## src/rtl/multicycle_control.sv

```systemverilog
// rtl/multicycle_control.sv - RV32I multicycle control FSM with memory wait states, retire pulse and illegal trap
module multicycle_control #(
    parameter int IMEM_WAIT = 1,
    parameter int DMEM_WAIT = 1
) (
    input  logic       clk,
    input  logic       reset,
    input  logic [6:0] op_code,
    input  logic [2:0] funct3,
    input  logic [6:0] funct7,
    input  logic       Zero,
    output logic       adr_src,
    output logic       mem_write,
    output logic       IR_write,
    output logic       reg_write,
    output logic       PC_write,
    output logic [1:0] result_src,
    output logic [1:0] alu_src_a,
    output logic [1:0] alu_src_b,
    output logic [2:0] imm_src,
    output logic [3:0] alu_control,
    output logic       retired,
    output logic       illegal
);

    localparam int MAX_WAIT = (IMEM_WAIT > DMEM_WAIT) ? IMEM_WAIT : DMEM_WAIT;
    localparam int CW       = (MAX_WAIT > 0) ? $clog2(MAX_WAIT + 1) : 1;
    localparam logic [CW-1:0] IMEM_LAST = CW'(IMEM_WAIT);
    localparam logic [CW-1:0] DMEM_LAST = CW'(DMEM_WAIT);

    localparam logic [6:0] OP_LOAD   = 7'b0000011;
    localparam logic [6:0] OP_STORE  = 7'b0100011;
    localparam logic [6:0] OP_R      = 7'b0110011;
    localparam logic [6:0] OP_I      = 7'b0010011;
    localparam logic [6:0] OP_BRANCH = 7'b1100011;
    localparam logic [6:0] OP_JAL    = 7'b1101111;
    localparam logic [6:0] OP_JALR   = 7'b1100111;
    localparam logic [6:0] OP_LUI    = 7'b0110111;
    localparam logic [6:0] OP_AUIPC  = 7'b0010111;

    localparam logic [3:0] ALU_ADD   = 4'b0000;
    localparam logic [3:0] ALU_SUB   = 4'b0001;
    localparam logic [3:0] ALU_AND   = 4'b0010;
    localparam logic [3:0] ALU_OR    = 4'b0011;
    localparam logic [3:0] ALU_XOR   = 4'b0100;
    localparam logic [3:0] ALU_SLL   = 4'b0101;
    localparam logic [3:0] ALU_SRL   = 4'b0110;
    localparam logic [3:0] ALU_SRA   = 4'b0111;
    localparam logic [3:0] ALU_SLT   = 4'b1000;
    localparam logic [3:0] ALU_SLTU  = 4'b1001;
    localparam logic [3:0] ALU_PASSB = 4'b1010;

    localparam logic [2:0] IMM_I = 3'b000;
    localparam logic [2:0] IMM_S = 3'b001;
    localparam logic [2:0] IMM_B = 3'b010;
    localparam logic [2:0] IMM_J = 3'b011;
    localparam logic [2:0] IMM_U = 3'b100;

    typedef enum logic [3:0] {
        S_FETCH,
        S_DECODE,
        S_MEMADR,
        S_MEMREAD,
        S_MEMWB,
        S_MEMWRITE,
        S_EXECR,
        S_EXECI,
        S_ALUWB,
        S_BRANCH,
        S_JAL,
        S_JALR,
        S_JALR_PC,
        S_LUI,
        S_AUIPC,
        S_TRAP
    } state_t;

    state_t        state;
    state_t        state_next;
    logic [CW-1:0] wait_cnt;
    logic          fetch_last;
    logic          mem_last;

    logic          mem_write_raw;
    logic          ir_write_raw;
    logic          reg_write_raw;
    logic          pc_update;
    logic          branch_taken;
    logic          retired_raw;
    logic          illegal_raw;

    logic          alt_op;
    logic          unused_funct7;

    assign alt_op        = funct7[5];
    assign unused_funct7 = ^{funct7[6], funct7[4:0]};

    assign fetch_last = (wait_cnt == IMEM_LAST);
    assign mem_last   = (wait_cnt == DMEM_LAST);

    // State register and wait counter; the counter clears whenever the state changes
    // and saturates at its terminal count so it never wraps while a wait state is held.
    always_ff @(posedge clk) begin
        if (!reset) begin
            state    <= S_FETCH;
            wait_cnt <= '0;
        end else begin
            state <= state_next;
            if (state_next != state) begin
                wait_cnt <= '0;
            end else if ((state == S_FETCH && !fetch_last) ||
                         (state == S_MEMREAD && !mem_last)) begin
                wait_cnt <= wait_cnt + CW'(1);
            end
        end
    end

    // Next-state dispatch and Moore/Mealy datapath control decode.
    always_comb begin
        state_next    = state;
        adr_src       = 1'b0;
        mem_write_raw = 1'b0;
        ir_write_raw  = 1'b0;
        reg_write_raw = 1'b0;
        pc_update     = 1'b0;
        branch_taken  = 1'b0;
        result_src    = 2'd0;
        alu_src_a     = 2'd0;
        alu_src_b     = 2'd0;
        imm_src       = IMM_I;
        alu_control   = ALU_ADD;
        retired_raw   = 1'b0;
        illegal_raw   = 1'b0;

        case (state)
            S_FETCH: begin
                adr_src = 1'b0;
                if (fetch_last) begin
                    ir_write_raw = 1'b1;
                    alu_src_a    = 2'd0;
                    alu_src_b    = 2'd2;
                    alu_control  = ALU_ADD;
                    result_src   = 2'd2;
                    pc_update    = 1'b1;
                    state_next   = S_DECODE;
                end
            end

            S_DECODE: begin
                // Speculative branch/jump target: old_PC + imm lands in ALU_out.
                alu_src_a   = 2'd1;
                alu_src_b   = 2'd1;
                alu_control = ALU_ADD;
                imm_src     = (op_code == OP_JAL) ? IMM_J : IMM_B;
                case (op_code)
                    OP_LOAD, OP_STORE: state_next = S_MEMADR;
                    OP_R:              state_next = S_EXECR;
                    OP_I:              state_next = S_EXECI;
                    // Branch funct3 010/011 are unassigned; trap before anything retires.
                    OP_BRANCH:         state_next = (funct3[2:1] == 2'b01) ? S_TRAP : S_BRANCH;
                    OP_JAL:            state_next = S_JAL;
                    OP_JALR:           state_next = S_JALR;
                    OP_LUI:            state_next = S_LUI;
                    OP_AUIPC:          state_next = S_AUIPC;
                    default:           state_next = S_TRAP;
                endcase
            end

            S_MEMADR: begin
                alu_src_a   = 2'd2;
                alu_src_b   = 2'd1;
                alu_control = ALU_ADD;
                if (op_code == OP_STORE) begin
                    imm_src    = IMM_S;
                    state_next = S_MEMWRITE;
                end else begin
                    imm_src    = IMM_I;
                    state_next = S_MEMREAD;
                end
            end

            S_MEMREAD: begin
                adr_src    = 1'b1;
                result_src = 2'd0;
                if (mem_last) begin
                    state_next = S_MEMWB;
                end
            end

            S_MEMWB: begin
                result_src    = 2'd1;
                reg_write_raw = 1'b1;
                retired_raw   = 1'b1;
                state_next    = S_FETCH;
            end

            S_MEMWRITE: begin
                adr_src       = 1'b1;
                result_src    = 2'd0;
                mem_write_raw = 1'b1;
                retired_raw   = 1'b1;
                state_next    = S_FETCH;
            end

            S_EXECR: begin
                alu_src_a = 2'd2;
                alu_src_b = 2'd0;
                case (funct3)
                    3'b000:  alu_control = alt_op ? ALU_SUB : ALU_ADD;
                    3'b001:  alu_control = ALU_SLL;
                    3'b010:  alu_control = ALU_SLT;
                    3'b011:  alu_control = ALU_SLTU;
                    3'b100:  alu_control = ALU_XOR;
                    3'b101:  alu_control = alt_op ? ALU_SRA : ALU_SRL;
                    3'b110:  alu_control = ALU_OR;
                    default: alu_control = ALU_AND;
                endcase
                state_next = S_ALUWB;
            end

            S_EXECI: begin
                alu_src_a = 2'd2;
                alu_src_b = 2'd1;
                imm_src   = IMM_I;
                // No SUBI exists: funct3 000 is ADDI even when imm[10] is set.
                case (funct3)
                    3'b000:  alu_control = ALU_ADD;
                    3'b001:  alu_control = ALU_SLL;
                    3'b010:  alu_control = ALU_SLT;
                    3'b011:  alu_control = ALU_SLTU;
                    3'b100:  alu_control = ALU_XOR;
                    3'b101:  alu_control = alt_op ? ALU_SRA : ALU_SRL;
                    3'b110:  alu_control = ALU_OR;
                    default: alu_control = ALU_AND;
                endcase
                state_next = S_ALUWB;
            end

            S_ALUWB: begin
                result_src    = 2'd0;
                reg_write_raw = 1'b1;
                retired_raw   = 1'b1;
                state_next    = S_FETCH;
            end

            S_BRANCH: begin
                alu_src_a   = 2'd2;
                alu_src_b   = 2'd0;
                result_src  = 2'd0;
                retired_raw = 1'b1;
                // SLT/SLTU yield 1 (Zero low) when rs1 < rs2.
                case (funct3)
                    3'b000: begin alu_control = ALU_SUB;  branch_taken = Zero;  end
                    3'b001: begin alu_control = ALU_SUB;  branch_taken = !Zero; end
                    3'b100: begin alu_control = ALU_SLT;  branch_taken = !Zero; end
                    3'b101: begin alu_control = ALU_SLT;  branch_taken = Zero;  end
                    3'b110: begin alu_control = ALU_SLTU; branch_taken = !Zero; end
                    3'b111: begin alu_control = ALU_SLTU; branch_taken = Zero;  end
                    default: begin alu_control = ALU_SUB; branch_taken = 1'b0;  end
                endcase
                state_next = S_FETCH;
            end

            S_JAL: begin
                // PC takes the target latched in DECODE; ALU computes old_PC + 4 for rd.
                alu_src_a   = 2'd1;
                alu_src_b   = 2'd2;
                alu_control = ALU_ADD;
                result_src  = 2'd0;
                pc_update   = 1'b1;
                state_next  = S_ALUWB;
            end

            S_JALR: begin
                alu_src_a   = 2'd2;
                alu_src_b   = 2'd1;
                imm_src     = IMM_I;
                alu_control = ALU_ADD;
                state_next  = S_JALR_PC;
            end

            S_JALR_PC: begin
                result_src  = 2'd0;
                pc_update   = 1'b1;
                alu_src_a   = 2'd1;
                alu_src_b   = 2'd2;
                alu_control = ALU_ADD;
                state_next  = S_ALUWB;
            end

            S_LUI: begin
                alu_src_b   = 2'd1;
                imm_src     = IMM_U;
                alu_control = ALU_PASSB;
                state_next  = S_ALUWB;
            end

            S_AUIPC: begin
                alu_src_a   = 2'd1;
                alu_src_b   = 2'd1;
                imm_src     = IMM_U;
                alu_control = ALU_ADD;
                state_next  = S_ALUWB;
            end

            default: begin
                illegal_raw = 1'b1;
                state_next  = S_TRAP;
            end
        endcase
    end

    // Reset masks every side effect so an aborted instruction leaves no partial update.
    assign mem_write = mem_write_raw & reset;
    assign IR_write  = ir_write_raw & reset;
    assign reg_write = reg_write_raw & reset;
    assign PC_write  = (pc_update | branch_taken) & reset;
    assign retired   = retired_raw & reset;
    assign illegal   = illegal_raw & reset;

endmodule

```

## config.mk

```make
export PLATFORM = ihp-sg13g2
export DESIGN_NAME = multicycle_control
export DESIGN_NICKNAME = d
export VERILOG_FILES = /design/src/rtl/multicycle_control.sv
export SDC_FILE = /design/constraint.sdc
export NUM_CORES = 1
export LEC_CHECK = 0
export BUFFER_PORTS_ARGS = -buffer_cell sg13g2_buf_2
export CORE_AREA = 35 35 98 101
export DETAILED_ROUTE_END_ITERATION = 12
export DIE_AREA = 0 0 133 136
export PLACE_DENSITY = 0.76
export SLEW_MARGIN = 0
export SYNTH_ARGS = -nofsm -noshare
export SYNTH_HDL_FRONTEND = slang
export SYNTH_SLANG_ARGS = --single-unit
```

## constraint.sdc

```tcl
create_clock -name clk -period 1.25 [get_ports clk]
set_input_delay 0.125 -clock clk [delete_from_list [all_inputs] [get_ports clk]]
set_output_delay 0.125 -clock clk [all_outputs]
set_load 0.01 [all_outputs]
```

# Word level (Yosys, flattened, before mapping)
# Cells that the tools add are included.
# totals
in_bits,20
out_inout_bits,20
wordCells,95
register_bits,5
# op_classes
n_addsub,1
eq_ne,32
muxes,29
bitwise,8
reduce_logical,23
# ops
operator,n
$pmux 4 s7,3
$pmux 4 s8,1
$eq 4x4->1 const B,7
$eq 7x6->1 const B,3
$eq 7x7->1 const B,3
$eq 4x3->1 const B,4
$pmux 4 s4,1
$reduce_or 2->1,8
$reduce_or 15->1,1
$eq 7x5->1 const B,2
$eq 3x3->1 const B,4
$mux 1,12
$reduce_or 6->1,2
$pmux 3 s3,1
$eq 4x2->1 const B,2
$mux 4,2
$pmux 2 s2,2
$pmux 4 s2,1
$reduce_or 4->1,2
$eq 7x2->1 const B,1
$and 1x1->1,6
$eq 3x2->1 const B,2
$mux 3,2
$pmux 2 s3,1
other kinds (16),20

# Longest topological paths before layout
# Gate-level depths: netlist of the first run.
# depth
depth_word,6
mapped_depth,7
mapped_depth_nobuf,6

# Worst setup path after synthesis of the first run
# No wires, ideal clock.
# synth_path
path_type,register -> output
from,reg state[3]
to,out IR_write
slack_ns,0.313
t_required_ns,1.125
path_buffers,2
stages_incl_launch_ff,5
t_arrival_ns,0.812
cell_sequence,dfrbpq_1 > buf_8 > buf_1 > nor4_1 > and2_1
# synth_via
elab_chain_cells,3
# synth_rtl
element,line,source
start: declaration,78,state_t state;
start signal: assignment,108,state <= state_next;
$logic_not 4->1,135,case (state)
$mux 1,135,
$and 1x1->1,315,assign IR_write = ir_write_raw & reset;
end: declaration,14,"output logic IR_write,"
# No other way between the ends.

# Worst setup path after layout of the first run
# layout_path
from,reg state[0]
to,out alu_control[0]
# layout_via
elab_chain_cells,2
elab_cells_between_ends,5
classes_between,eq/ne: 4; mux: 1
# layout_rtl
element,line,source
$eq 4x3->1 or $eq 4x4->1 (tied branches),135,
$pmux 4 s4 *,135,
end: declaration,21,"output logic [3:0] alu_control,"
# Mark *: on every way between the ends. The rest lies on a longest branch, timed or not.

==> results.json, run 1 <==
{
  "initial_core_util": 0.431,
  "syn_inst": 143,
  "drv_slew": 0,
  "seq_area_frac_synth": 0.150,
  "antenna_found_initial": 0,
  "row_count": 16,
  "min_path_type": "input port to register",
  "wl_metal4_um": 90,
  "syn_area_mm2": 0.00164,
  "crit_path_frequent_cell": "o21ai_1",
  "clkSlewWorstSetupHoldPaths_ns": 0.03,
  "setup_viol": 0,
  "die_y_um": 136,
  "drc": 0,
  "gp_congestion": 0.509,
  "cp_slowest_stage_delay_ns": 0.21,
  "ir_drop_uv": 3410,
  "nets": 208,
  "reg2reg_depth": 6,
  "crit_family": "buffers and inverters",
  "ys_warn_count": 1,
  "syn_area_per_cell_um2": 11.5,
  "critPathBufInv": 3,
  "skew_ns": 0.00142,
  "cellLeakagePower_nw": 121,
  "status": "finished clean",
  "rsz0062_at_grt": "no",
  "worstSkewPairLatency_ns": 0.14,
  "arrival_ns": 1.01,
  "period_share": 0.906,
  "worstSetupEndpointType": "output port",
  "max_slew_margin": 0.926,
  "areaGrowthSynthToFinish_pct": 19.7,
  "synth_cell_type_count": 36,
  "dp_cells": 183,
  "worstPathRequired_ns": 1.12,
  "fp.dieW_um": 133,
  "hold_viol_final": 0,
  "path_cells": "buf_4 -> buf_1 -> nor2_1 -> o21ai_1 -> o21ai_1 -> nand3_1 -> o21ai_1 -> buf_2",
  "finalPower_mw": 1.33,
  "numCtsBuffers": 3,
  "tightest_slew_ns": 0.184,
  "fin_setup_tns_ns": 0,
  "die_area_mm2": 0.0181,
  "avgRoutedWirePerCell_um": 24.9,
  "grt_max_degree": 9,
  "max-cap-violations": 0,
  "final_util": 0.516,
  "cts_tree": "built",
  "cp-start-kind": "register",
  "clock-sinks": 5,
  "max-clock-path-buffers": 2,
  "grt_pass1_vias": 1082,
  "root_buffer": "buf_2",
  "antennaDiodeCount": 0,
  "io-pin-count": 40,
  "port_buffers": 33,
  "grt_pass1_wl_um": 6940,
  "h-tree-depth": 1,
  "path_depth": 8,
  "highest_layer": "Metal4",
  "crit_path_top_delay_cell": "dfrbpq_2",
  "powerDensity_mw_per_mm2": 678,
  "dr_wl_metal3_um": 1980,
  "crit_type": "register to output port",
  "coreArea_mm2": 0.00380,
  "period_minus_slack_ns": 1.13,
  "antenna_left": 0,
  "drtIter0Drc": 39,
  "grt_usage": 0.0338,
  "wl_metal2_um": 2600,
  "ys.flop_type": "dfrbpq_1",
  "overflow": 0,
  "viasPerCell": 5.86,
  "layout-drive-gt1-share": 0.305,
  "synth-seq-cells": 5,
  "drv_fanout": 0,
  "dr.pass1.iters": 4,
  "r2r_slack_ns": 0.19,
  "max_clock_freq_ghz": 0.883,
  "cp_max_fo": 7,
  "hold_depth": 2,
  "tap_cells": 0,
  "dp_hpwl_um": 3940,
  "vias": 1096,
  "final_cell_count_no_fill": 187,
  "wl_um": 4660
}
[sequential cells by signal, summed over array words and instances (netlist names)]
register / cells
state: 4
fetch_last: 1
[report_power, final]
group | internal (mW) | total [mW] | switching (mW)
clock | 0.0494 | 0.0894 | 0.0399
combinational | 0.371 | 0.865 | 0.494
sequential | 0.306 | 0.375 | 0.0693
[cell families (layout without fill, tap and decap cells)]
| logic type | after synthesis | count (layout) | synth area share |
|---|---|---|---|
| flops | 5 | 5 | 0.150 |
| simple gates | 81 | 81 | 0.465 |
| mux | 2 | 2 | 0.0222 |
| compound gates | 35 | 35 | 0.209 |
| xor+xnor | 4 | 4 | 0.0354 |
| buf+inv | 15 | 55 | 0.114 |
| other cells | 1 | 5 | 0.00443 |
[through the flow]
step / instance area, um^2 / hold slack (ns) / setup WS (ns)
finish: 1960 / 0.147 / 0.117
global route: 1960 / 0.139 / 0.00687
CTS: 1940 / 0.143 / 0.0160
detailed placement: 1910 / 0.298 / 0.161
global placement: 1910 / 0.298 / 0.183
floorplan: 1670 / 0.212 / 0.313
[metal layers]
layer / vias to the layer above / GRT usage
Metal1: 585 / -
Metal2: 485 / 0.0890
Metal3: 26 / 0.0506
Metal4: 0 / 0
Metal5: - / 0
[path summary, 6_finish.rpt]
| path | startpoint | end |
|---|---|---|
| setup / recovery | state[0]$_SDFF_PN0_ | alu_control[0] |
| setup reg to reg | state[1]$_SDFF_PN0_ | fetch_last$_SDFFE_PP0P_ |
| hold / removal | reset | state[3]$_SDFF_PN0_ |
| hold reg to reg | fetch_last$_SDFFE_PP0P_ | state[0]$_SDFF_PN0_ |
[layout make-up]
type	count	area [um^2]
fill	252	1840
multi-input combinational	122	1200
timing repair buffer	44	390
sequential	5	252
inverter	7	47.2
tie	5	36.3
clock buffer	3	27.2
clock inverter	1	5.44
[synthesized netlist by cell type (2+ instances only)]
master / count / area share
o21ai_1: 13 / 0.072
a22oi_1: 5 / 0.033
nand2b_1: 5 / 0.028
inv_1: 4 / 0.013
inv_2: 2 / 0.0089
mux2_1: 2 / 0.022
dfrbpq_1: 5 / 0.15
nand3b_1: 2 / 0.016
nand2_2: 3 / 0.020
nand2b_2: 2 / 0.018
buf_4: 2 / 0.018
nor3_1: 7 / 0.039
nand3_1: 9 / 0.050
buf_8: 4 / 0.058
a221oi_1: 2 / 0.018
xnor2_1: 2 / 0.018
nor2_1: 14 / 0.062
nor4_1: 5 / 0.033
nand2_1: 11 / 0.049
a21oi_1: 14 / 0.078
and2_1: 7 / 0.039
nor2b_1: 3 / 0.017
or2_1: 6 / 0.033
xor2_1: 2 / 0.018
[cell usage in the layout, fill, tap and decap left out, types with 3 or more instances in the layout]
master and instances:
nor3_1 7, nand2_1 11, a22oi_1 5, o21ai_1 13, nand2b_1 5, dfrbpq_2 4
nor4_1 5, nor2_1 13, buf_1 8, inv_1 5, or2_1 6, a21oi_1 14
tiehi 5, nor2b_1 3, nand3_1 9, nand2_2 3, buf_2 38, and2_1 7
[what timing repair did]
| action | CTS | global route |
|---|---|---|
| setup endpoints to repair | 0 | 5 |
| setup buffers | 0 | 0 |
| resized for setup | 0 | 8 |
| hold buffers | 0 | 0 |
(Power assumes the default switching activity.)
==> inputs of run 2 (changes only) <==
--- a/config.mk
+++ b/config.mk
@@ -5,11 +5,11 @@
 export SDC_FILE = /design/constraint.sdc
 export NUM_CORES = 1
 export LEC_CHECK = 0
-export BUFFER_PORTS_ARGS = -buffer_cell sg13g2_buf_2
 export CORE_AREA = 35 35 98 101
 export DETAILED_ROUTE_END_ITERATION = 12
 export DIE_AREA = 0 0 133 136
-export PLACE_DENSITY = 0.76
+export DONT_BUFFER_PORTS = 1
+export PLACE_DENSITY = 0.64
 export SLEW_MARGIN = 0
 export SYNTH_ARGS = -nofsm -noshare
 export SYNTH_HDL_FRONTEND = slang
==> run 2 against run 1 <==
  * Combinational power shrank 13%
  * Maximum frequency is essentially flat
  * Global-route usage shrank 0.12 points
  * Clock power grew 0.8%
  * Critical endpoint is now alu_src_b[0]
  * Clock skew shrank 0.0012 ns
  * Worst setup slack gained 0.0011 ns
  * Hold slack lost 0.077 ns
==> results.json, run 2 (same netlist as run 1, synthesis figures left out) <==
{
  "tap_cells": 0,
  "numCtsBuffers": 3,
  "nets": 180,
  "fp.dieW_um": 133,
  "cp_max_fo": 7,
  "worstPathRequired_ns": 1.12,
  "cts_tree": "built",
  "power_frac_seq": 0.306,
  "worstSkewPairLatency_ns": 0.14,
  "min_path_type": "input port to register",
  "final_cell_mix": "14 x a21oi_1, 13 x o21ai_1, 13 x nor2_1, 11 x nand2_1, 11 x buf_1",
  "die_y_um": 136,
  "tightest_slew_ns": 0.224,
  "worst_hold_slack_ns": 0.0693,
  "max-clock-path-buffers": 2,
  "wl_um": 4340,
  "r2r_slack_ns": 0.14,
  "grt_pass1_wl_um": 6660,
  "vias": 1021,
  "drtIter0Drc": 69,
  "largest_register": "state",
  "grt_max_degree": 11,
  "arrival_ns": 1.01,
  "antennaDiodeCount": 0,
  "cts_setup_buffers": 0,
  "period_share": 0.905,
  "grt_pass1_vias": 1059,
  "power.switching_mw": 0.563,
  "antenna_found_initial": 0,
  "dp_cells": 155,
  "swShare": 0.464,
  "final_cell_count_no_fill": 159,
  "largest_register_ffs": 4,
  "status": "finished clean",
  "io-pin-count": 40,
  "power_frac_comb": 0.620,
  "max_slew_margin": 0.911,
  "r2r_end": "fetch_last$_SDFFE_PP0P_",
  "skew_ns": 0.000231,
  "setup_viol": 0,
  "drc": 0,
  "clock-sinks": 5,
  "initial_core_util": 0.431,
  "coreArea_mm2": 0.00380,
  "layout-drive-gt1-share": 0.151,
  "avgRoutedWirePerCell_um": 27.3,
  "period_minus_slack_ns": 1.13,
  "crit_type": "register to output port",
  "row_count": 16,
  "overflow": 0,
  "viasPerCell": 6.42,
  "worstSetupEndpointType": "output port",
  "gp_congestion": 0.527,
  "crit_path_end": "alu_src_b[0]",
  "hold_viol_final": 0,
  "ir_drop_uv": 2740,
  "max_clock_freq_ghz": 0.884,
  "cellLeakagePower_nw": 133,
  "internal-power_mw": 0.651,
  "grt_usage": 0.0325,
  "rr_startpoint": "state[0]$_SDFF_PN0_",
  "reg2reg_depth": 6,
  "fin_ws_ns": 0.118,
  "root_buffer": "buf_2",
  "dp_slack_ns": 0.154,
  "max-cap-violations": 0,
  "finalPower_mw": 1.21,
  "die_area_mm2": 0.0181,
  "rsz0062_at_grt": "no",
  "cp-start-kind": "register",
  "final_common_cell": "a21oi_1",
  "dr.pass1.iters": 4,
  "areaGrowthSynthToFinish_pct": 3.65,
  "clkSlewWorstSetupHoldPaths_ns": 0.04,
  "drv_slew": 0,
  "antenna_left": 0,
  "port_buffers": 0,
  "dp_hpwl_um": 3710,
  "startpoint": "state[3]$_SDFF_PN0_",
  "p_clk_frac": 0.074,
  "drv_fanout": 0,
  "h-tree-depth": 1,
  "nFillCells": 259,
  "fin_setup_tns_ns": 0,
  "powerDensity_mw_per_mm2": 715
}
## run 2: changes by cell type in the layout (fill, tap and decap cells not counted)
cell	change
dfrbpq_2	-2
buf_2	-31
buf_1	+3
dfrbpq_1	+2
## run 2: layer usage
layer	part of all wire	vias up	wire, um	global-route usage
Metal2	0.50	470	2190	0.0789
Metal4	0.022	0	95	0
Metal5	0	-	0	0
Metal3	0.47	23	2060	0.0541
Metal1	-	528	-	-
## run 2: worst min path at each step
stage | startpoint | end | slack (ns) | cells after the start
2_1_floorplan | reset | state[3]$_SDFF_PN0_ | 0.21 | 1
3_3_place_gp | reset | state[3]$_SDFF_PN0_ | 0.22 | 1
3_5_place_dp | reset | state[3]$_SDFF_PN0_ | 0.22 | 1
4_1_cts | reset | state[3]$_SDFF_PN0_ | 0.06 | 1
5_1_grt | reset | state[3]$_SDFF_PN0_ | 0.05 | 1
6_report | reset | state[3]$_SDFF_PN0_ | 0.07 | 1
## run 2: through the flow
| stage | util | instance area, um^2 |
|---|---|---|
| final | 0.447 | 1700 |
| after floorplan | - | 1670 |
| after global placement | 0.434 | 1650 |
| after global routing | 0.447 | 1700 |
| after detailed placement | 0.434 | 1650 |
| after CTS | 0.444 | 1690 |
## run 2: timing repair
item | in CTS | in global routing
hold buffers | 0 | 0
resized for setup | 2 | 4
endpoints found under the setup margin | 1 | 4
## run 2: critical path: stages, from the launching register on
cell and delay [ns]:
dfrbpq_1 0.27, buf_2 0.16, xnor2_1 0.15, xnor2_1 0.09
o21ai_1 0.19
## run 2: layout make-up
type / instances / area [um^2] / area share
Inverter: 7 / 47.2 / 0.0278
Multi-Input combinational cell: 122 / 1200 / 0.708
Clock inverter: 1 / 5.44 / 0.00321
Sequential cell: 5 / 249 / 0.146
Clock buffer: 3 / 27.2 / 0.0160
Tie cell: 5 / 36.3 / 0.0214
Timing Repair Buffer: 16 / 131 / 0.0769
## run 2: power by group through the flow
| stage | registers, mW | clock network, mW | logic (mW) |
|---|---|---|---|
| 3_3_place_gp | 0.370 | 0 | 0.726 |
| 3_5_place_dp | 0.369 | 0 | 0.742 |
| 5_1_grt | 0.378 | 0.106 | 0.840 |
| 6_report | 0.371 | 0.0901 | 0.753 |
| 2_1_floorplan | 0.329 | 0 | 0.672 |
| 4_1_cts | 0.367 | 0.0942 | 0.751 |
